This run uses the ASAP7 PDK with modified .lib files. The gates' delay, capacitance and power values were changed, so the results differ from those of the original ASAP7. The other PDK files (.lef, .gds, wire RC) are unchanged.

## config.mk

```make
export PLATFORM = asap7
export DESIGN_NAME = sample
export DESIGN_NICKNAME = d
export VERILOG_FILES = /design/src/rtl/sample.sv
export SDC_FILE = /design/constraint.sdc
export NUM_CORES = 1
export LEC_CHECK = 0
export ABC_CLOCK_PERIOD_IN_PS = 280
export BUFFER_PORTS_ARGS = -buffer_cell BUFx2_ASAP7_75t_R
export CORE_MARGIN = 1
export CORE_UTILIZATION = 40
export CORNER = TC
export DETAILED_ROUTE_END_ITERATION = 7
export SYNTH_ARGS = -nofsm -noshare
export SYNTH_HDL_FRONTEND = slang
export SYNTH_SLANG_ARGS = --single-unit
export TC_NLDM_LIB_FILES = /design/modified/asap7sc7p5t_AO_RVT_TT_nldm_211120.lib /design/modified/asap7sc7p5t_INVBUF_RVT_TT_nldm_220122.lib /design/modified/asap7sc7p5t_OA_RVT_TT_nldm_211120.lib /design/modified/asap7sc7p5t_SIMPLE_RVT_TT_nldm_211120.lib /design/modified/asap7sc7p5t_SEQ_RVT_TT_nldm_220123.lib
export TNS_END_PERCENT = 50
```

## constraint.sdc

```tcl
# times in ps, capacitances in fF
create_clock -name clk -period 280 [get_ports clk]
set_input_delay 14 -clock clk [delete_from_list [all_inputs] [get_ports clk]]
set_output_delay 14 -clock clk [all_outputs]
set_load 1 [all_outputs]
```

## src/rtl/sample.sv

```systemverilog
// sample: per-bit synchronizer and debouncer for an asynchronous level bus.
// Each bit of A passes through two flops, then must disagree with B for
// STABLE_CYCLES consecutive clocks before B adopts the new value.
module sample #(
  parameter int WIDTH         = 4,
  parameter int STABLE_CYCLES = 4   // legal range 1..255
) (
  input  logic             clk,
  input  logic             rst_n,
  input  logic [WIDTH-1:0] A,
  output logic [WIDTH-1:0] B
);

  // Counter must hold STABLE_CYCLES-1; one bit minimum when STABLE_CYCLES is 1.
  localparam int               CNT_W   = (STABLE_CYCLES > 1) ? $clog2(STABLE_CYCLES) : 1;
  localparam logic [CNT_W-1:0] CNT_MAX = CNT_W'(STABLE_CYCLES - 1);

  logic [WIDTH-1:0]            s1_q, s2_q;
  logic [WIDTH-1:0]            b_q, b_d;
  logic [WIDTH-1:0][CNT_W-1:0] cnt_q, cnt_d;

  // Two-flop synchronizer; nothing downstream sees A before s2_q.
  // NOTE: sequential state uses non-blocking (<=) so every flop samples
  // pre-edge values; blocking here would collapse s1 and s2 into one stage.
  always_ff @(posedge clk or negedge rst_n) begin
    if (!rst_n) begin
      s1_q <= '0;
      s2_q <= '0;
    end else begin
      s1_q <= A;
      s2_q <= s1_q;
    end
  end

  // Per-bit stability filter: count disagreement, load B on the last count,
  // clear the count whenever the synchronized bit agrees with B again.
  // NOTE: both outputs get a default before the loop so no path leaves them
  // unassigned, which would otherwise infer latches.
  always_comb begin
    b_d   = b_q;
    cnt_d = cnt_q;
    for (int i = 0; i < WIDTH; i++) begin
      if (s2_q[i] == b_q[i]) begin
        cnt_d[i] = '0;
      end else if (cnt_q[i] == CNT_MAX) begin
        b_d[i]   = s2_q[i];
        cnt_d[i] = '0;
      end else begin
        cnt_d[i] = cnt_q[i] + CNT_W'(1);
      end
    end
  end

  // Filter state registers; reset discards any count in progress.
  always_ff @(posedge clk or negedge rst_n) begin
    if (!rst_n) begin
      b_q   <= '0;
      cnt_q <= '0;
    end else begin
      b_q   <= b_d;
      cnt_q <= cnt_d;
    end
  end

  // B comes straight from flops: no combinational path from A.
  assign B = b_q;

endmodule

```

## asap7_excerpts/config.mk

```make
# Some lines of asap7/config.mk
# The design's config.mk overrides what is set with ?=.
export DONT_USE_CELLS          = *x1p*_ASAP7* *xp*_ASAP7*
export DONT_USE_CELLS          += SDF* ICG*
export IO_PLACER_H             ?= M4
export IO_PLACER_V             ?= M5
export MIN_ROUTING_LAYER       ?= M2
export MIN_CLK_ROUTING_LAYER   ?= M4
export MAX_ROUTING_LAYER       ?= M7
```

## asap7_excerpts/tech.lef

```lef
# Some lines of asap7/lef/asap7_tech_1x_201209.lef
LAYER M1
  TYPE ROUTING ;
  DIRECTION VERTICAL ;
  PITCH 0.036 ;
  WIDTH 0.018 ;
END M1
LAYER M2
  TYPE ROUTING ;
  DIRECTION HORIZONTAL ;
  WIDTH 0.018 ;
  PITCH 0.045 0.036 ;
END M2
LAYER M3
  TYPE ROUTING ;
  DIRECTION VERTICAL ;
  PITCH 0.036 ;
  WIDTH 0.018 ;
END M3
LAYER M4
  TYPE ROUTING ;
  DIRECTION HORIZONTAL ;
  PITCH 0.048 ;
  WIDTH 0.024 ;
END M4
LAYER M5
  TYPE ROUTING ;
  DIRECTION VERTICAL ;
  PITCH 0.048 ;
  WIDTH 0.024 ;
END M5
LAYER M6
  TYPE ROUTING ;
  DIRECTION HORIZONTAL ;
  PITCH 0.064 ;
  WIDTH 0.032 ;
END M6
LAYER M7
  TYPE ROUTING ;
  DIRECTION VERTICAL ;
  PITCH 0.064 ;
  WIDTH 0.032 ;
  TYPE ROUTING ;
  DIRECTION VERTICAL ;
END M7
# Some lines of asap7/lef/asap7sc7p5t_28_R_1x_220121a.lef
SITE asap7sc7p5t
  CLASS CORE ;
  SIZE 0.054 BY 0.270 ;
END asap7sc7p5t
```

## asap7_excerpts/setRC.tcl

```tcl
# Some lines of asap7/setRC.tcl
# kohm/um and fF/um, for estimates until the routed wires are extracted.
set_layer_rc -layer M2 -resistance 4.62311E-02 -capacitance 1.84542E-01
set_layer_rc -layer M3 -resistance 3.63251E-02 -capacitance 1.53955E-01
set_layer_rc -layer M4 -resistance 2.03083E-02 -capacitance 1.89434E-01
set_layer_rc -layer M5 -resistance 1.93005E-02 -capacitance 1.71593E-01
set_layer_rc -layer M6 -resistance 1.18619E-02 -capacitance 1.76146E-01
set_layer_rc -layer M7 -resistance 1.25311E-02 -capacitance 1.47030E-01
set_wire_rc -signal -resistance 3.23151E-02 -capacitance 1.73323E-01
set_wire_rc -clock -resistance 5.13971E-02 -capacitance 1.44549E-01
```

## asap7_excerpts/modified/cells.lib

```liberty
/* Modified .lib (not the original ASAP7 values) */
/* An excerpt, not the whole library; the values are the modified ones that the flow read. Cells:
   for some kinds of gate, the type with the most total area after synthesis (run 1). It also covers
   part of the worst setup path after layout (run 1). Delay tables are given for some arcs of that
   path, cut to the rows and columns near its slews and loads. Further tables are examples, with
   their first few index points only. Units and nominal conditions, the same in each file, are given
   once. Everything else is left out. */
/* /design/modified/asap7sc7p5t_AO_RVT_TT_nldm_211120.lib (modified) */
library (asap7sc7p5t_AO_RVT_TT_nldm_211120) {
  delay_model : table_lookup;
  capacitive_load_unit (1,ff);
  leakage_power_unit : "1pW";
  time_unit : "1ps";
  voltage_unit : "1V";
  nom_voltage : 0.7;
  lu_table_template (delay_template_7x7_x1) {
    variable_1 : input_net_transition;
    variable_2 : total_output_net_capacitance;
  }
  cell (AOI21x1_ASAP7_75t_R) {
    area : 0.11664;
    leakage_power () {
      value : 86.3321;
    }
    pin (Y) {
      direction : output;
      function : "(!A1 * !B) + (!A2 * !B)";
      timing () {
        related_pin : "A1";
        timing_sense : negative_unate;
        timing_type : combinational;
        cell_rise (delay_template_7x7_x1) {
          index_1 ("5, 10");
          index_2 ("0.36, 0.72, 1.44");
          values ( \
            "6.99039, 8.29768, 10.8096", \
            "8.0574, 9.35229, 11.8793" \
          );
        }
      }
    }
    pin (A1) {
      direction : input;
      capacitance : 1.03464;
    }
    pin (A2) {
      direction : input;
      capacitance : 0.895859;
    }
    pin (B) {
      direction : input;
      capacitance : 1.05496;
    }
  }
}
/* /design/modified/asap7sc7p5t_INVBUF_RVT_TT_nldm_220122.lib (modified) */
library (asap7sc7p5t_INVBUF_RVT_TT_nldm_211120) {
  lu_table_template (delay_template_7x7_x1) {
    variable_1 : input_net_transition;
    variable_2 : total_output_net_capacitance;
  }
  cell (BUFx2_ASAP7_75t_R) {
    area : 0.0729;
    pin (Y) {
      direction : output;
      function : "A";
      timing () {
        related_pin : "A";
        timing_sense : positive_unate;
        timing_type : combinational;
        cell_rise (delay_template_7x7_x1) {
          index_1 ("5, 10, 20, 40");
          index_2 ("1.44, 2.88");
          values ( \
            "19.5386, 23.364", \
            "21.5895, 25.3346", \
            "25.3168, 29.0871", \
            "31.4972, 35.3856" \
          );
        }
      }
    }
    pin (A) {
      direction : input;
      capacitance : 0.603735;
    }
  }
  cell (INVx1_ASAP7_75t_R) {
    area : 0.04374;
    leakage_power () {
      value : 30.6953;
    }
    pin (Y) {
      direction : output;
      function : "!A";
      timing () {
        related_pin : "A";
        timing_sense : negative_unate;
        timing_type : combinational;
        cell_rise (delay_template_7x7_x1) {
          index_1 ("10, 20, 40");
          index_2 ("0.72, 1.44");
          values ( \
            "7.30746, 9.75736", \
            "9.73829, 12.8256", \
            "13.1795, 17.3868" \
          );
        }
      }
    }
    pin (A) {
      direction : input;
      capacitance : 0.68812;
    }
  }
}
/* /design/modified/asap7sc7p5t_OA_RVT_TT_nldm_211120.lib (modified) */
library (asap7sc7p5t_OA_RVT_TT_nldm_211120) {
  lu_table_template (delay_template_7x7_x1) {
    variable_1 : input_net_transition;
    variable_2 : total_output_net_capacitance;
  }
  cell (OA21x2_ASAP7_75t_R) {
    area : 0.10206;
    leakage_power () {
      value : 218.721;
    }
    pin (Y) {
      direction : output;
      function : "(A1 * B) + (A2 * B)";
      timing () {
        related_pin : "A1";
        timing_sense : positive_unate;
        timing_type : combinational;
        cell_rise (delay_template_7x7_x1) {
          index_1 ("5, 10, 20");
          index_2 ("1.44, 2.88, 5.76");
          values ( \
            "17.459, 20.5115, 25.8098", \
            "18.7178, 21.7683, 27.06", \
            "21.4578, 24.462, 29.763" \
          );
        }
      }
    }
    pin (A1) {
      direction : input;
      capacitance : 0.687808;
    }
    pin (A2) {
      direction : input;
      capacitance : 0.725265;
    }
    pin (B) {
      direction : input;
      capacitance : 0.710091;
    }
  }
}
/* /design/modified/asap7sc7p5t_SIMPLE_RVT_TT_nldm_211120.lib (modified) */
library (asap7sc7p5t_SIMPLE_RVT_TT_nldm_211120) {
  lu_table_template (delay_template_7x7_x1) {
    variable_1 : input_net_transition;
    variable_2 : total_output_net_capacitance;
  }
  power_lut_template (power_template_7x7_x1) {
    variable_1 : input_transition_time;
    variable_2 : total_output_net_capacitance;
  }
  cell (AND2x4_ASAP7_75t_R) {
    area : 0.1458;
    leakage_power () {
      value : 230.671;
    }
    pin (Y) {
      direction : output;
      function : "(A * B)";
      timing () {
        related_pin : "A";
        timing_sense : positive_unate;
        timing_type : combinational;
        cell_rise (delay_template_7x7_x1) {
          index_1 ("5, 10, 20");
          index_2 ("2.88, 5.76, 11.52");
          values ( \
            "20.0143, 23.7869, 30.3769", \
            "21.286, 25.0662, 31.6561", \
            "23.6666, 27.4319, 34.0302" \
          );
        }
      }
      internal_power () {
        related_pin : "B";
        rise_power (power_template_7x7_x1) {
          index_1 ("5, 10, 20");
          index_2 ("2.88, 5.76");
          values ( \
            "0.213699, 0.223994", \
            "0.208975, 0.218634", \
            "0.202416, 0.209651" \
          );
        }
      }
    }
    pin (A) {
      direction : input;
      capacitance : 1.23761;
    }
    pin (B) {
      direction : input;
      capacitance : 1.19356;
    }
  }
  cell (NOR2x1_ASAP7_75t_R) {
    area : 0.08748;
    leakage_power () {
      value : 59.9058;
    }
    pin (Y) {
      direction : output;
      function : "(!A * !B)";
      timing () {
        related_pin : "A";
        timing_sense : negative_unate;
        timing_type : combinational;
        cell_rise (delay_template_7x7_x1) {
          index_1 ("5, 10, 20");
          index_2 ("0.72, 1.44, 2.88");
          values ( \
            "8.26157, 10.759, 15.6791", \
            "9.60001, 12.1172, 17.0628", \
            "11.7251, 14.526, 19.4982" \
          );
        }
      }
    }
    pin (A) {
      direction : input;
      capacitance : 0.881197;
    }
    pin (B) {
      direction : input;
      capacitance : 0.895118;
    }
  }
  cell (TIEHIx1_ASAP7_75t_R) {
    area : 0.04374;
    leakage_power () {
      value : 1.13988;
    }
    pin (H) {
      direction : output;
      function : "1";
    }
  }
  cell (XOR2x2_ASAP7_75t_R) {
    area : 0.16038;
    leakage_power () {
      value : 234.509;
    }
    pin (Y) {
      direction : output;
      function : "(A * !B) + (!A * B)";
      timing () {
        related_pin : "A";
        timing_sense : positive_unate;
        timing_type : combinational;
        when : "!B";
        cell_rise (delay_template_7x7_x1) {
          index_1 ("5, 10");
          index_2 ("1.44, 2.88, 5.76");
          values ( \
            "23.0693, 26.9818, 33.6871", \
            "24.2774, 28.1872, 34.8924" \
          );
        }
      }
      internal_power () {
        related_pin : "B";
        when : "!A";
        rise_power (power_template_7x7_x1) {
          index_1 ("5, 10, 20");
          index_2 ("1.44, 2.88");
          values ( \
            "0.209943, 0.216508", \
            "0.206971, 0.2139", \
            "0.204016, 0.210185" \
          );
        }
      }
    }
    pin (A) {
      direction : input;
      capacitance : 0.865587;
    }
    pin (B) {
      direction : input;
      capacitance : 0.913709;
    }
  }
}
/* /design/modified/asap7sc7p5t_SEQ_RVT_TT_nldm_220123.lib (modified) */
library (asap7sc7p5t_SEQ_RVT_TT_nldm_220123) {
  lu_table_template (delay_template_7x7) {
    variable_1 : input_net_transition;
    variable_2 : total_output_net_capacitance;
  }
  power_lut_template (passive_power_template_7x1) {
    variable_1 : input_transition_time;
  }
  cell (DFFASRHQNx1_ASAP7_75t_R) {
    area : 0.37908;
    leakage_power () {
      value : 352.037;
    }
    pin (QN) {
      direction : output;
      function : "IQN";
      timing () {
        related_pin : "CLK";
        timing_sense : non_unate;
        timing_type : rising_edge;
        cell_fall (delay_template_7x7) {
          index_1 ("20, 40, 80");
          index_2 ("2.88, 5.76");
          values ( \
            "48.4452, 57.4443", \
            "52.2425, 61.2443", \
            "57.7504, 66.7547" \
          );
        }
      }
    }
    pin (CLK) {
      direction : input;
      capacitance : 0.439754;
      internal_power () {
        when : "(!D * !RESETN * !SETN * !QN)";
        rise_power (passive_power_template_7x1) {
          index_1 ("5, 10");
          values ( \
            "0.242983, 0.240338" \
          );
        }
      }
    }
    pin (D) {
      direction : input;
      capacitance : 0.533595;
    }
    pin (RESETN) {
      direction : input;
      capacitance : 0.7028;
    }
    pin (SETN) {
      direction : input;
      capacitance : 1.02548;
    }
    ff (IQN,IQNN) {
      clear : "!SETN";
      clocked_on : "CLK";
      next_state : "!D";
      preset : "!RESETN";
    }
  }
}
```

Results with the modified .lib:
# The excerpt's cells in the synthesized netlist (run 1)
synth_cell_usage:
  columns: ["cell", "n", "area_um2"]
  rows:
  - ["DFFASRHQNx1", 20, 7.582]
  - ["XOR2x2", 6, 0.962]
  - ["AND2x4", 6, 0.875]
  - ["AOI21x1", 4, 0.467]
  - ["OA21x2", 4, 0.408]
  - ["INVx1", 8, 0.350]
  - ["NOR2x1", 4, 0.350]
  - ["TIEHIx1", 1, 0.044]
  - ["other types (2)", 4, 0.525]
  - ["total", 57, 11.562]

# Worst setup path after layout (run 1), arc by arc
# Extracted parasitics: loads include the wires, and delays are computed at the effective capacitance, not at the whole load.
layout_path_start:
  path_kind: "reg2out"
  launch_clock_arrival_ps: 51.5
layout_path_arcs:
  columns: ["cell", "pins", "edge_in_out", "input_wire_delay_ps", "in_slew_ps", "load_cap_fF", "arc_delay_ps", "out_arrival_ps"]
  rows:
  - ["DFFASRHQNx1", "CLK->QN", "rise->fall", 0.0, 33.6, 3.11, 51.6, 103.1]
  - ["INVx1", "A->Y", "fall->rise", 0.4, 27.2, 0.62, 10.5, 113.9]
  - ["BUFx2", "A->Y", "rise->rise", 0.0, 11.1, 1.14, 21.2, 135.2]
layout_path_end:
  arrival_time_ps: 135.3
  required_time_ps: 266.0
  setup_slack_ps: 130.7

Results with the modified .lib:
==> results.ini, run 1 <==
[pwr]
clkPwrFrac = 0.129
power_switching_share = 0.345
intPower_w = 0.000174
power_frac_seq = 0.484
p_per_area_nw_per_um2 = 17700
leakagePower_nw = 8.20
vdd.ir_drop.worst_v = 0.00724
power.switching_w = 0.0000918
combPwrFrac = 0.387

[clock_tree]
clk_pin_slew_ps = 34
cts_sinks = 20
insertion_delay_ps = 52
cts_buffer_depth = 2
htreeDepth = 1
cts_tree = built
cts_buffers = 3
post-cts-setup-buffers = 0
cts_root_buffer = BUFx2

[route]
firstDrtPassIters = 2
num_vias = 617
drt.antenna.violating_nets = 0
vias_per_cell = 4.57
wirelength_um = 137
wire_per_inst_um = 1.01
drtIter0Drc = 12
drc = 0

[final_layout]
area_delta_synth_final_pct = 30.0
final_area_um2 = 15.0
final_nets = 105
drive_gt1_frac = 0.402
antenna_cells = 0

[worst_setup_path]
max_stage_delay_ps = 52
cp-end-kind = output pin
cp-start-kind = flop
crit_family = flip-flops
worstPathRequired_ps = 266
worstPathMaxFanout = 3
cp_slowest_cell = DFFASRHQNx1
crit_chain = INVx1, BUFx2
ff2ff_setup_slack_ps = 157
arrival_ps = 135
critical_path_buf_inv_count = 2
critical_path_class = reg -> out

[yosys]
synth.yosys.seq_area_share = 0.656
syn_area_per_cell_um2 = 0.203
postSynth.topFlopCell = DFFASRHQNx1
yosys-top-cells-area = DFFASRHQNx1 (66%), XOR2x2 (8.3%), AND2x4 (7.6%), AOI21x1 (4.0%), OA21x2 (3.5%)
async_flop_share = 1.00
yosysUniqueCellTypes = 10
ys_ff_latch = 20
yosysTopAreaCellShare = 0.656
synth_commonest_cells = DFFASRHQNx1 (20), INVx1 (8), AND2x4 (6), XOR2x2 (6)
yosysWarnings = 1
synth_area_um2 = 11.6
yosysMostFrequentCell = DFFASRHQNx1
yosysTopAreaCell = DFFASRHQNx1
synth_cells = 57

[die]
initial_utilization = 0.422
fp-row-count = 19
chipHeight_um = 7.38
ioPinCount = 10
die_w_um = 7.38
die_area_um2 = 54.4
design.core.area_um2 = 27.4

[timing]
rsz0062_at_grt = no
maxSlewViolCount = 0
max_slew_margin = 0.707
clock_skew_ps = 0.510
worst_slew_pin_slew_ps = 93.9
finalCriticalPeriod_ps = 149
final-setup-viol-count = 0
timing.fmax_ghz = 6.70
whs_ps = -0.0977
hold_viol = 1
finalCritPeriodShare = 0.533
tns_ps = 0

[global_route]
grt.total_usage = 0.0386
grt_overflow = 0
grt_first_pass_wirelength_um = 254
grt_max_degree = 21
first_global_vias = 622

[status]
status = finished, violations left
violations = negative hold slack

[placed_design]
io_buffers = 9
hpwl_um = 98.2
gp_congestion = 0.458
place_area_um2 = 14.2

[flow_run]
max_cap_viol_count = 0

[min_path]
hold_path_class = in -> async

-- cells by family (layout without fill, tap and decap cells) --
logic type | after synthesis | after routing | share of synthesized area
buf+inv | 8 | 29 | 0.0303
compound gates | 8 | 8 | 0.0757
simple gates | 12 | 12 | 0.121
other cells | 1 | 20 | 0.00378
xor+xnor | 8 | 8 | 0.113
flops | 20 | 20 | 0.656
-- metrics by stage --
stage | setup slack, ps | power (W) | util | instances
floorplan | 163 | 0.000213 | - | 76
global placement | 161 | 0.000230 | 0.516 | 123
detailed placement | 159 | 0.000233 | 0.516 | 123
CTS | 129 | 0.000268 | 0.548 | 135
global route | 124 | 0.000277 | 0.548 | 135
finish | 131 | 0.000266 | 0.548 | 135
-- routing by layer --
metal / wire length, um / vias up / track usage
M7: 0 / - / 0
M6: 0 / 0 / 0
M5: 5 / 0 / 0.0196
M4: 13 / 8 / 0.0192
M3: 66 / 27 / 0.0773
M2: 51 / 354 / 0.0746
M1: - / 228 / -
-- timing repair --
action / CTS / global route
endpoints found under the hold margin: 24 / 0
resized for setup: 0 / 0
hold buffers: 9 / 0
-- cell type report --
| type | instances | area (um^2) |
|---|---|---|
| fillers | 149 | 12.4 |
| flip-flops and latches | 20 | 7.58 |
| multi-input cells | 28 | 3.59 |
| repair buffers | 18 | 1.31 |
| well taps | 38 | 1.11 |
| tie cells | 20 | 0.875 |
| inverters | 8 | 0.350 |
| clock buffers | 3 | 0.219 |
-- sequential cells by signal, summed over array words and instances, names as in the netlist --
signal  cells
B           4
s2_q        4
cnt_q       8
s1_q        4
-- power by group through the flow --
stage	logic, W	clock network, W	registers, W
finish	0.000103	0.0000342	0.000129
global route	0.000108	0.0000376	0.000131
CTS	0.000104	0.0000355	0.000129
detailed placement	0.000101	0	0.000132
global placement	0.0000999	0	0.000130
floorplan	0.0000852	0	0.000128
-- cell usage in the layout, fill, tap and decap left out --
cell / instances
BUFx2: 21
DFFASRHQNx1: 20
TIEHIx1: 20
INVx1: 8
XOR2x2: 6
AND2x4: 6
NOR2x1: 4
OA21x2: 4
AOI21x1: 4
XOR2x1: 2
AND2x2: 2
-- worst paths after layout --
kind	from	end	depth (start not counted)
worst max-delay path	B[3]	B[3]	2
worst min-delay path	rst_n	B[3]	2
worst max register to register	B[1]	cnt_q[2]	2
worst min register to register	s1_q[3]	s2_q[3]	1
max in group asynchronous	rst_n	s1_q[0]	2
min in group clk	A[1]	s1_q[1]	3
Note: power is estimated with default switching activity, not from simulation.
==> run 2: changes to the inputs <==
Settings changed: ABC_CLOCK_PERIOD_IN_PS 280 to 140.
Clock period 280 ps to 140 ps, I/O delays scaled along.
Results with the modified .lib:
==> run 2 against run 1 <==
The flow now finishes without violations. Flip-flop and latch count unchanged. Clock skew up 3.4 ps. Final cell count rose by 5.2%. Routed wire length rose by 6.6%. Highest routed layer unchanged. Total power up 110%. First-iteration DRC count rose by 100%. Clock power grew 99%. Die area stayed put. Worst hold slack improved by 11 ps. Worst setup slack worse by 130 ps. Sequential share of layout area decreased by 1.9 points. Combinational power is 130% higher.
==> results.ini, run 2 (synthesis results as in run 1) <==
[status]
status = finished clean

[worst_setup_path]
arrival_ps = 132  ; -3 ps
r2r-end = cnt_q[6]
ff2ff_setup_slack_ps = 13  ; -144 ps
worstPathRequired_ps = 133  ; -133 ps
critical_path_class = reg -> out
worstPathMaxFanout = 3  ; unchanged
reg2reg_depth = 3  ; +1
cp-end-kind = output pin
crit_end = B[2]
reg2reg_from = B[3]
cp-start-kind = flop
cp-startpoint = B[2]

[timing]
final-setup-viol-count = 0  ; unchanged
hold_viol = 0  ; -1
rsz0062_at_grt = yes
finalCriticalPeriod_ps = 139
worst_slew_pin_slew_ps = 93.5  ; -0.323 ps
timing.fmax_ghz = 7.20
max_slew_margin = 0.708  ; +0.00101
finalCritPeriodShare = 0.992
setup_ws_ps = 1.18  ; -130 ps
maxSlewViolCount = 0  ; unchanged
clock_skew_ps = 3.89  ; +3.38 ps

[clock_tree]
cts_buffers = 3  ; unchanged
clk_pin_slew_ps = 34  ; about the same
cts_sinks = 20  ; unchanged
htreeDepth = 1  ; unchanged
cts_tree = built
cts_buffer_depth = 2  ; unchanged
insertion_delay_ps = 52  ; about the same
cts_root_buffer = BUFx2

[route]
vias_per_cell = 4.44  ; -2.9%
drtIter0Drc = 24  ; +12
firstDrtPassIters = 2  ; unchanged
num_vias = 630  ; +2.1%
wire_per_inst_um = 1.03  ; +1.3%
drt.antenna.violating_nets = 0  ; unchanged
wirelength_um = 146  ; +6.6%
drc = 0  ; unchanged

[global_route]
grt_first_pass_wirelength_um = 255  ; +0.39%
grt_max_degree = 21  ; unchanged
grt.total_usage = 0.0393  ; +0.000708
grt_overflow = 0  ; unchanged
first_global_vias = 603  ; -3.1%

[pwr]
leakagePower_nw = 8.73  ; +6.4%
p_per_area_nw_per_um2 = 35400  ; +100%
power_frac_seq = 0.459  ; -0.025
power.switching_w = 0.000187  ; +100%
combPwrFrac = 0.418  ; +0.031
intPower_w = 0.000366  ; +110%
vdd.ir_drop.worst_v = 0.0169  ; +130%
power_switching_share = 0.338  ; -0.00724
clkPwrFrac = 0.123  ; -0.006

[final_layout]
final_cell_mix = BUFx2 (22), DFFASRHQNx1 (20), TIEHIx1 (20)
final_cells = 142  ; +5.2%
mostFrequentLayoutCell = BUFx2
utilization = 0.570  ; +0.0218
largest_register_ffs = 8  ; unchanged
regMostFlops = cnt_q
antenna_cells = 0  ; unchanged
final_nets = 112  ; +6.7%
area_delta_synth_final_pct = 35.2
drive_gt1_frac = 0.442  ; +0.0402

[die]
ioPinCount = 10  ; unchanged
chipHeight_um = 7.38  ; unchanged
die_w_um = 7.38  ; unchanged
design.core.area_um2 = 27.4  ; unchanged
fp-row-count = 19  ; unchanged
die_area_um2 = 54.4  ; unchanged
initial_utilization = 0.422  ; unchanged

[placed_design]
hpwl_um = 100  ; +2.1%
dp_slack_ps = 19.9  ; -140 ps
place_inst = 123  ; unchanged
gp_congestion = 0.458  ; unchanged
io_buffers = 9  ; unchanged

[min_path]
hold_path_class = in -> async

[flow_run]
max_cap_viol_count = 0  ; unchanged

run 2: final cells by class:
type,count,area (um^2)
fill,145,11.8
sequential,20,7.58
multi-input combinational,28,3.59
timing repair buffer,25,1.91
tap,38,1.11
tie,20,0.875
inverter,8,0.350
clock buffer,3,0.219
run 2: what timing repair did:
action,CTS,global route
setup endpoints to repair,4,4
gates cloned,0,0
hold buffers,14,0
resized for setup,3,1
setup buffers,2,0
hold endpoints to repair,24,0
run 2: how the worst min path moves through the flow:
stage          slack [ps]  cells past startpoint  endpoint
2_1_floorplan          -7                      0      B[0]
5_1_grt                13                      3      B[3]
6_report               11                      3      B[3]
3_3_place_gp           18                      1   s1_q[0]
4_1_cts                14                      3      B[3]
3_5_place_dp           18                      1   s1_q[1]
run 2: worst max-delay path, cell delays in order (launching register included):
cell and delay, ps:
DFFASRHQNx1 50, INVx1 11, BUFx3 19
run 2: routing by layer:
layer	GRT usage	up-vias	wire length (um)
M1	-	240	-
M2	0.0828	361	55
M3	0.0748	23	74
M4	0.0208	6	12
M5	0.0163	0	3
M6	0	0	0
M7	0	-	0
run 2: through the flow:
| step | power [W] | setup TNS, ps | instance area [um^2] | hold WS (ps) |
|---|---|---|---|---|
| finish | 0.000553 | 0 | 15.6 | 11.3 |
| global route | 0.000575 | -16.5 | 15.6 | 13.0 |
| CTS | 0.000555 | -0.348 | 15.6 | 14.0 |
| detailed placement | 0.000465 | 0 | 14.2 | 17.7 |
| global placement | 0.000460 | 0 | 14.2 | 17.6 |
| floorplan | 0.000426 | 0 | 12.4 | -7.18 |
run 2: power groups by stage:
stage | clock (W) | combinational [W] | sequential (W)
global route | 0.0000741 | 0.000242 | 0.000259
CTS | 0.0000693 | 0.000231 | 0.000255
detailed placement | 0 | 0.000203 | 0.000262
floorplan | 0 | 0.000170 | 0.000256
global placement | 0 | 0.000200 | 0.000260
finish | 0.0000680 | 0.000232 | 0.000254
==> run 3: changes to the inputs <==
--- a/config.mk
+++ b/config.mk
@@ -6,4 +6,5 @@
 export NUM_CORES = 1
 export LEC_CHECK = 0
+export ABC_AREA = 1
 export ABC_CLOCK_PERIOD_IN_PS = 140
 export BUFFER_PORTS_ARGS = -buffer_cell BUFx2_ASAP7_75t_R
==> constraint.sdc (replaced) <==
# times in ps, capacitances in fF
create_clock -name clk -period 140 [get_ports clk]
set_input_delay 0 -clock clk [delete_from_list [all_inputs] [get_ports clk]]
set_output_delay 0 -clock clk [all_outputs]
set_load 1 [all_outputs]
Results with the modified .lib:
==> run 3 against run 2 <==
Synthesized cell count increased by 14%. Core utilization increased by 0.64 points. Critical path depth unchanged. Sequential share of layout area decreased by 0.54 points. Worst hold slack got worse by 6.9 ps. Critical endpoint unchanged. Largest power group unchanged.
==> results.ini, run 3 <==
[worst_setup_path]
cp-end-kind = output pin
max_stage_delay_ps = 52  ; +2 ps
crit_chain = INVx2, BUFx3
worstPathMaxFanout = 2  ; -1
cp_slowest_cell = DFFASRHQNx1
critical_path_class = reg -> out
worstPathRequired_ps = 140  ; +7 ps
arrival_ps = 137  ; +5 ps
cp-start-kind = flop

[clock_tree]
insertion_delay_ps = 52  ; about the same
cts_root_buffer = BUFx2
cts_tree = built
cts_buffers = 3  ; unchanged
clk_pin_slew_ps = 34  ; about the same
htreeDepth = 1  ; unchanged
cts_sinks = 20  ; unchanged
cts_buffer_depth = 2  ; unchanged

[yosys]
ys_ff_latch = 20  ; unchanged
yosysTopAreaCell = DFFASRHQNx1
syn_area_per_cell_um2 = 0.180  ; -11%
yosysTopAreaCellShare = 0.648  ; -0.00817
postSynth.topFlopCell = DFFASRHQNx1
yosysUniqueCellTypes = 6  ; -4
synth.yosys.seq_area_share = 0.648  ; -0.00817
synth_area_um2 = 11.7  ; +1.3%
yosysWarnings = 1  ; unchanged
yosysMostFrequentCell = DFFASRHQNx1
yosys-top-cells-area = DFFASRHQNx1 (65%), XNOR2x1 (12%), NOR2x1 (9.0%), OAI21x1 (8.0%), INVx1 (6.0%)
synth_commonest_cells = DFFASRHQNx1 (20), INVx1 (16), NOR2x1 (12)
synth_cells = 65  ; +14%
async_flop_share = 1.00  ; unchanged

[flow_run]
max_cap_viol_count = 0  ; unchanged

[timing]
clock_skew_ps = 0.593  ; -3.29 ps
finalCriticalPeriod_ps = 137  ; -2.01 ps
timing.fmax_ghz = 7.31  ; +1.5%
finalCritPeriodShare = 0.977  ; -0.0143
worst_slew_pin_slew_ps = 91.6  ; -1.92 ps
rsz0062_at_grt = yes
max_slew_margin = 0.714  ; +0.00601
hold_viol = 0  ; unchanged
final-setup-viol-count = 0  ; unchanged
maxSlewViolCount = 0  ; unchanged

[route]
vias_per_cell = 4.23  ; -4.7%
drtIter0Drc = 4  ; -83%
firstDrtPassIters = 2  ; unchanged
drt.antenna.violating_nets = 0  ; unchanged
num_vias = 634  ; +0.63%
drc = 0  ; unchanged
wirelength_um = 142  ; -2.7%
wire_per_inst_um = 0.947  ; -7.9%

[global_route]
grt.total_usage = 0.0375  ; -0.00178
grt_first_pass_wirelength_um = 269  ; +5.5%
grt_overflow = 0  ; unchanged
first_global_vias = 669  ; +11%
grt_max_degree = 21  ; unchanged

[final_layout]
regMostFlops = cnt_q
seqCellArea_um2 = 7.58  ; unchanged
final_nets = 120  ; +7.1%
nFillCells = 149  ; +2.8%
largest_register_ffs = 8  ; unchanged
antenna_cells = 0  ; unchanged
final_cell_mix = BUFx2 (24), DFFASRHQNx1 (20), TIEHIx1 (20)
mostFrequentLayoutCell = BUFx2
utilization = 0.576  ; +0.00638
multi_input_area_um2 = 3.38  ; -5.7%
area_delta_synth_final_pct = 35.0
drive_gt1_frac = 0.286  ; -0.157
final_area_um2 = 15.8  ; +1.1%

[placed_design]
gp_congestion = 0.472  ; +3.1%
place_area_um2 = 14.3  ; +1.0%
io_buffers = 9  ; unchanged
hpwl_um = 102  ; +2.0%

[status]
status = finished clean

[die]
fp-row-count = 19  ; unchanged
design.core.area_um2 = 27.4  ; unchanged
ioPinCount = 10  ; unchanged
die_w_um = 7.41  ; +0.46%
initial_utilization = 0.427  ; +0.00532
chipHeight_um = 7.41  ; +0.46%
die_area_um2 = 54.9  ; +0.92%

[pwr]
combPwrFrac = 0.362  ; -0.056
leakagePower_nw = 8.32  ; -4.7%
p_per_area_nw_per_um2 = 31900  ; -9.8%
intPower_w = 0.000302  ; -18%
power_frac_seq = 0.504  ; +0.045
power_switching_share = 0.402  ; +0.0646
power.switching_w = 0.000203  ; +8.6%
p_total_w = 0.000505  ; -8.8%
clkPwrFrac = 0.134  ; +0.011
vdd.ir_drop.worst_v = 0.0123  ; -27%

[min_path]
hold_path_class = in -> async

-- run 3: metal layers --
| layer | global-route usage | wire length, um |
|---|---|---|
| M7 | 0 | 0 |
| M6 | 0 | 0 |
| M5 | 0.0186 | 3 |
| M4 | 0.0168 | 9 |
| M3 | 0.0768 | 76 |
| M2 | 0.0720 | 52 |
-- run 3: timing repair --
action / CTS / global route
setup buffers: 2 / 0
resized for setup: 3 / 3
hold buffers: 14 / 0
endpoints found under the setup margin: 4 / 3
hold endpoints to repair: 24 / 0
-- run 3: kinds of logic (layout without fill, tap and decap cells) --
kind of cell,after synthesis,in the layout,synth area share
DFF,20,20,0.648
buffers and inverters,16,44,0.0598
and+or+nand+nor,12,12,0.0897
AOI/OAI and AO/OA,8,8,0.0797
xor gates and xnor gates,8,8,0.120
other,1,20,0.00374
-- run 3: stage by stage --
| stage | setup TNS [ps] | hold slack [ps] | std cells | setup WS (ps) |
|---|---|---|---|---|
| finish | 0 | 4.40 | 150 | 3.19 |
| global route | -2.25 | 8.08 | 150 | -1.54 |
| CTS | 0 | 6.18 | 150 | 0.223 |
| detailed placement | 0 | 10.7 | 131 | 38.5 |
| global placement | 0 | 10.7 | 131 | 40.9 |
| floorplan | 0 | -14.2 | 84 | 42.7 |
-- run 3: power by group through the flow --
stage	sequential, W	combinational [W]	clock [W]
2_1_floorplan	0.000253	0.000130	0
3_3_place_gp	0.000257	0.000158	0
3_5_place_dp	0.000258	0.000161	0
4_1_cts	0.000254	0.000182	0.0000701
5_1_grt	0.000258	0.000196	0.0000731
6_report	0.000254	0.000183	0.0000675
-- run 3: final cells by class --
type	count	share of cell area
clock buffer	3	0.0138
timing repair buffer	25	0.119
inverter	16	0.0480
sequential	20	0.480
multi-input combinational	28	0.214
tap	38	0.0701
tie	20	0.0554
-- run 3: final timing paths --
check,start,to,slack [ps],cells after the start
max,B[2],B[2],3,2
min,rst_n,cnt_q[6],4,3
max reg2reg,B[0],cnt_q[1],21,3
min reg2reg,s1_q[1],s2_q[1],31,1
max in group asynchronous,rst_n,B[1],113,3
min in group clk,A[1],s1_q[1],12,4
-- run 3: worst max-delay path: cells and delay by family (launching register included) --
family                 cells  cell delay (ps)
buffers and inverters      2               33
flip-flops                 1               52
